==> src/rtl/branch_predictor.sv <==
// Fetch-side branch predictor: direct-mapped BTB with 2-bit counters, ID-stage
// prediction tracking, mispredict flush/redirect and saturating statistics.
module branch_predictor #(
    parameter int MAX_LENGTH = 32,
    parameter int INDEX_BITS = 4,
    parameter int CNT_WIDTH  = 16
) (
    input  logic                  clk,
    input  logic                  rst,
    input  logic                  freeze,
    input  logic [MAX_LENGTH-1:0] if_pc,
    output logic                  pred_taken,
    output logic [MAX_LENGTH-1:0] pred_target,
    input  logic                  id_valid,
    input  logic [MAX_LENGTH-1:0] id_pc,
    input  logic                  id_is_branch,
    input  logic                  id_taken,
    input  logic [MAX_LENGTH-1:0] id_target,
    output logic                  flush,
    output logic [MAX_LENGTH-1:0] redirect_pc,
    output logic [CNT_WIDTH-1:0]  branch_count,
    output logic [CNT_WIDTH-1:0]  mispredict_count
);

    localparam int ENTRIES = 1 << INDEX_BITS;
    localparam int TAG_W   = MAX_LENGTH - INDEX_BITS - 2;

    logic                  valid_q  [ENTRIES];
    logic [TAG_W-1:0]      tag_q    [ENTRIES];
    logic [MAX_LENGTH-1:0] target_q [ENTRIES];
    logic [1:0]            ctr_q    [ENTRIES];

    logic                  id_pred_taken;
    logic [MAX_LENGTH-1:0] id_pred_target;

    logic [INDEX_BITS-1:0] if_idx;
    logic [TAG_W-1:0]      if_tag;
    logic                  if_hit;
    logic [INDEX_BITS-1:0] id_idx;
    logic [TAG_W-1:0]      id_tag;
    logic                  id_hit;
    logic                  train;
    logic                  mispredict;
    logic                  unused_pc_bits;

    // Word-aligned PCs: the two low bits never select or tag an entry.
    assign unused_pc_bits = ^{if_pc[1:0], id_pc[1:0]};

    assign if_idx = if_pc[INDEX_BITS+1:2];
    assign if_tag = if_pc[MAX_LENGTH-1:INDEX_BITS+2];
    assign id_idx = id_pc[INDEX_BITS+1:2];
    assign id_tag = id_pc[MAX_LENGTH-1:INDEX_BITS+2];

    assign if_hit      = valid_q[if_idx] && (tag_q[if_idx] == if_tag);
    assign id_hit      = valid_q[id_idx] && (tag_q[id_idx] == id_tag);
    assign pred_taken  = if_hit && ctr_q[if_idx][1];
    assign pred_target = pred_taken ? target_q[if_idx] : '0;

    assign train = rst && !freeze && id_valid;

    always_comb begin
        mispredict = 1'b0;
        if (train) begin
            if (id_is_branch) begin
                mispredict = (id_taken != id_pred_taken) ||
                             (id_taken && (id_target != id_pred_target));
            end else begin
                mispredict = id_pred_taken;
            end
        end
    end

    assign flush       = mispredict;
    assign redirect_pc = (id_is_branch && id_taken) ? id_target
                                                    : id_pc + MAX_LENGTH'(4);

    // Tracking registers: a flush pushes a bubble into ID, so it wins over freeze.
    always_ff @(posedge clk) begin
        if (!rst) begin
            id_pred_taken  <= 1'b0;
            id_pred_target <= '0;
        end else if (flush) begin
            id_pred_taken  <= 1'b0;
            id_pred_target <= '0;
        end else if (!freeze) begin
            id_pred_taken  <= pred_taken;
            id_pred_target <= pred_target;
        end
    end

    always_ff @(posedge clk) begin
        if (!rst) begin
            for (int i = 0; i < ENTRIES; i++) begin
                valid_q[i]  <= 1'b0;
                tag_q[i]    <= '0;
                target_q[i] <= '0;
                ctr_q[i]    <= 2'd1;
            end
        end else if (train) begin
            if (id_is_branch) begin
                if (id_hit) begin
                    if (id_taken) begin
                        target_q[id_idx] <= id_target;
                        if (ctr_q[id_idx] != 2'd3) begin
                            ctr_q[id_idx] <= ctr_q[id_idx] + 2'd1;
                        end
                    end else if (ctr_q[id_idx] != 2'd0) begin
                        ctr_q[id_idx] <= ctr_q[id_idx] - 2'd1;
                    end
                end else begin
                    // New entries start weakly biased toward the observed outcome.
                    valid_q[id_idx]  <= 1'b1;
                    tag_q[id_idx]    <= id_tag;
                    target_q[id_idx] <= id_target;
                    ctr_q[id_idx]    <= id_taken ? 2'd2 : 2'd1;
                end
            end else if (id_pred_taken) begin
                valid_q[id_idx] <= 1'b0;
            end
        end
    end

    always_ff @(posedge clk) begin
        if (!rst) begin
            branch_count     <= '0;
            mispredict_count <= '0;
        end else begin
            if (train && id_is_branch && (branch_count != '1)) begin
                branch_count <= branch_count + 1'b1;
            end
            if (flush && (mispredict_count != '1)) begin
                mispredict_count <= mispredict_count + 1'b1;
            end
        end
    end

endmodule

==> config.mk <==
export PLATFORM = ihp-sg13g2
export DESIGN_NAME = branch_predictor
export DESIGN_NICKNAME = d
export VERILOG_FILES = /design/src/rtl/branch_predictor.sv
export SDC_FILE = /design/constraint.sdc
export NUM_CORES = 2
export LEC_CHECK = 0
export ABC_AREA = 0
export ABC_CLOCK_PERIOD_IN_PS = 3760
export BUFFER_PORTS_ARGS = -buffer_cell sg13g2_buf_2
export CORE_ASPECT_RATIO = 1.1
export CORE_MARGIN = 24
export CORE_UTILIZATION = 56
export DETAILED_ROUTE_END_ITERATION = 12
export PLACE_DENSITY = 0.8
export REMOVE_ABC_BUFFERS = 1
export SYNTH_ARGS = -nofsm -noshare
export SYNTH_HDL_FRONTEND = slang
export SYNTH_SLANG_ARGS = --single-unit
export TNS_END_PERCENT = 10
==> constraint.sdc <==
create_clock -name clk -period 3.76 [get_ports clk]
set_input_delay 0.94 -clock clk [delete_from_list [all_inputs] [get_ports clk]]
set_output_delay 0.94 -clock clk [all_outputs]
set_load 0.02 [all_outputs]
==> flow_summary.toml <==
[placement]
dp_cells = 7275
place.gp.congestion = 0.545
dpl.hpwl_mm = 198
port-buffer-count = 197

[floorplan]
io_pins = 200
die_h_microns = 499
dieArea_sq_um = 229000
die_x_microns = 458
taps = 0
initial_core_util_pct = 56.6
coreArea_sq_um = 183000
num_rows = 118

[sta]
worst_slack_ns = -0.328
rsz0062_at_grt = "yes"
max_slew_margin_pct = 81.6
hold_violations = 0
final-max-slew-violation-count = 0
final.period_utilization_pct = 109
drv_fanout = 1
max_freq_ghz = 0.245
setup_viol = 39
tightest_slew_ns = 0.460
clock_skew_ns = 0.0104
final.setup.tns_ns = -9.61
period_needed_ns = 4.09

[clocking]
numClockSinks = 1041
root_buffer = "buf_16"
clkTransAtPathRegs_ns = 0.02
cts_made_buffers = 180
cts_tree = "built"
ctsLongestPathBuffers = 4
htreeDepth = 5
insertion_delay_ns = 0.41

[finish]
drive_gt1_share_pct = 12.1
fill_cells = 7626
stdcell_count = 7479
fin_nets = 7576
area_delta_synth_final_pct = 23.8

[run_status]
status = "complete, but fails checks"
violations = "max-fanout violations, negative setup slack"

[synth]
synthesis.area_sq_um = 104000
synth_warnings = 1
seq_area_frac_synth_pct = 49.3
syn_inst = 5597
ys_ff_latch = 1041
synthFlopType = "dfrbpq_1"
synth_area_per_cell_sq_um = 18.5
synth.distinct_cells = 34

[detailed_routing]
drtPass1Iterations = 5
drcViolationCount = 0
routedWlPerCell_microns = 34.9
ant_nets = 0
route.vias.total = 49800
wl_mm = 261
first_iter_violations = 4163
post_drt_via_cell_ratio = 6.66

[power]
peakVddDrop_uv = 4490
p_leak_nw = 4430
p_per_area_nw_per_um2 = 213

[flow_run]
drv_cap = 0

[global_routing]
grt_usage_pct = 14.3
grt_start_max_net_pins = 17
grt_pass1_wl_mm = 380
grt_overflow_total = 0
first_global_vias = 47700
antenna_found_initial = 0

[critical_path]
cp-start-kind = "input pin"
slowest_delay_ns = 0.25
crit_type = "in2out"
cp_max_fo = 3
crit_chain = "buf_16, and4_2, and4_1, and4_1, nand4_1, nor4_2, nand3_1, nor3_2, nand4_1, buf_4, xnor2_1, a21oi_2, buf_8"
r2r_slack_ns = 1.13
crit_path_end_kind = "primary output"
critPathSlowestCell = "and4_2"
arrival_ns = 3.15
required_ns = 2.82

[hold_path]
hp-class = "reg2reg"
cells in the final DEF, fill, tap and decap left out, types with 2 or more instances in the layout:
| cell | count |
|---|---|
| nand3_1 | 504 |
| nor3_1 | 34 |
| and4_1 | 9 |
| nor4_2 | 2 |
| mux2_1 | 143 |
| a221oi_1 | 14 |
| or4_1 | 5 |
| antennanp | 2 |
| nor3_2 | 3 |
| a21oi_1 | 55 |
| a21oi_2 | 10 |
| tiehi | 1041 |
| mux4_1 | 353 |
| buf_16 | 220 |
| inv_1 | 42 |
| and3_1 | 3 |
| buf_2 | 324 |
| buf_1 | 614 |
| nor4_1 | 7 |
| nor2b_1 | 11 |
| nor2_2 | 10 |
| dfrbpq_1 | 1041 |
| a22oi_1 | 13 |
| or3_1 | 2 |
| xnor2_1 | 111 |
| nand3b_1 | 2 |
| or2_1 | 20 |
| xor2_1 | 23 |
| buf_8 | 201 |
| nand2_1 | 1175 |
| and2_1 | 39 |
| nand2b_1 | 99 |
| nor2_1 | 110 |
| o21ai_1 | 1071 |
| nand4_1 | 34 |
| buf_4 | 130 |
stage by stage:
stage / power [W] / area [sq um] / hold slack [ns] / util (%) / setup slack, ns
6_report: 0.0273 / 128000 / 0.290 / 70.1 / -0.328
5_1_grt: 0.0278 / 128000 / 0.300 / 70.1 / -0.466
4_1_cts: 0.0272 / 128000 / 0.292 / 69.9 / -0.352
3_5_place_dp: 0.0167 / 119000 / 0.285 / 65.0 / -0.708
3_3_place_gp: 0.0167 / 119000 / 0.280 / 65.0 / -0.694
2_1_floorplan: 0.0159 / 104000 / 0.271 / - / -0.278
final cells by class:
cell class	instances	area, sq um	share of cell area, %
timing repair buffer	1305	15700	12.2
clock buffer	184	8350	6.51
antenna	2	10.9	0.00849
clock inverter	1	5.44	0.00425
inverter	41	223	0.174
tie	1041	7560	5.89
multi-input combinational	3864	45400	35.4
sequential	1041	51000	39.8
worst paths after layout:
check                                     start                              to  depth (start not counted)
setup reg to reg    tag_q[15][16]$_SDFFCE_PN0P_  id_pred_target[7]$_SDFFE_PP0N_                         14
hold reg to reg   target_q[12][6]$_SDFFCE_PN0P_   target_q[12][6]$_SDFFCE_PN0P_                          2
hold / removal    target_q[12][6]$_SDFFCE_PN0P_   target_q[12][6]$_SDFFCE_PN0P_                          2
setup / recovery                       id_pc[4]                 redirect_pc[31]                         13
state kept, by name, indices dropped and copies added (netlist names):
| signal | count |
|---|---|
| id_pred_target | 32 |
| target_q | 512 |
| valid_q | 16 |
| branch_count | 16 |
| id_pred_taken | 1 |
| mispredict_count | 16 |
| ctr_q | 32 |
| tag_q | 416 |
per-layer routing:
layer | wire length, microns | global-route usage [%] | vias to the layer above
Metal3 | 107000 | 21.2 | 2709
Metal4 | 22200 | 1.59 | 67
Metal1 | - | - | 23500
Metal2 | 131000 | 35.7 | 23500
Metal5 | 1450 | 0.178 | -
cells by family (layout without fill, tap and decap cells):
kind of cell	count (synthesis)	in the layout	synth area share [%]
simple gates	2071	2071	16.1
flops	1041	1041	49.3
other cells	1	1043	0.00701
compound gates	1163	1163	10.3
buf+inv	691	1531	7.00
xor+xnor	134	134	1.88
mux	496	496	15.5
Yosys cell counts (36+ instances only):
library cell / count / area [sq um]
nand2_1: 1175 / 8530
inv_1: 41 / 223
buf_8: 46 / 1090
nor3_1: 36 / 327
dfrbpq_1: 1041 / 51000
nor2_1: 120 / 871
a21oi_1: 64 / 581
o21ai_1: 1071 / 9720
nand2b_1: 99 / 898
buf_2: 103 / 934
and2_1: 39 / 354
xnor2_1: 111 / 1610
mux2_1: 143 / 2590
buf_1: 325 / 2360
mux4_1: 353 / 13500
nand3_1: 504 / 4570
buf_4: 173 / 2510
power breakdown:
part	internal, W	total, W	switching [W]
clock	0.00712	0.0107	0.00354
combinational	0.000724	0.00162	0.000893
sequential	0.0150	0.0151	0.0000200
total	0.0229	0.0273	0.00445
timing repair:
item / in CTS / in global routing
endpoints found under the setup margin: 48 / 396
hold buffers: 0 / 0
setup buffers: 7 / 15
pin swaps: 17 / 23
resized for setup: 59 / 42
gates cloned: 0 / 0
endpoints found under the hold margin: 0 / 0
critical path, delay by kind of cell:
family / cells / cell delay (ns)
simple gates: 8 / 1.55
buf+inv: 3 / 0.30
compound gates: 1 / 0.15
xor+xnor: 1 / 0.21
Note: power is estimated with default switching activity, not from simulation.
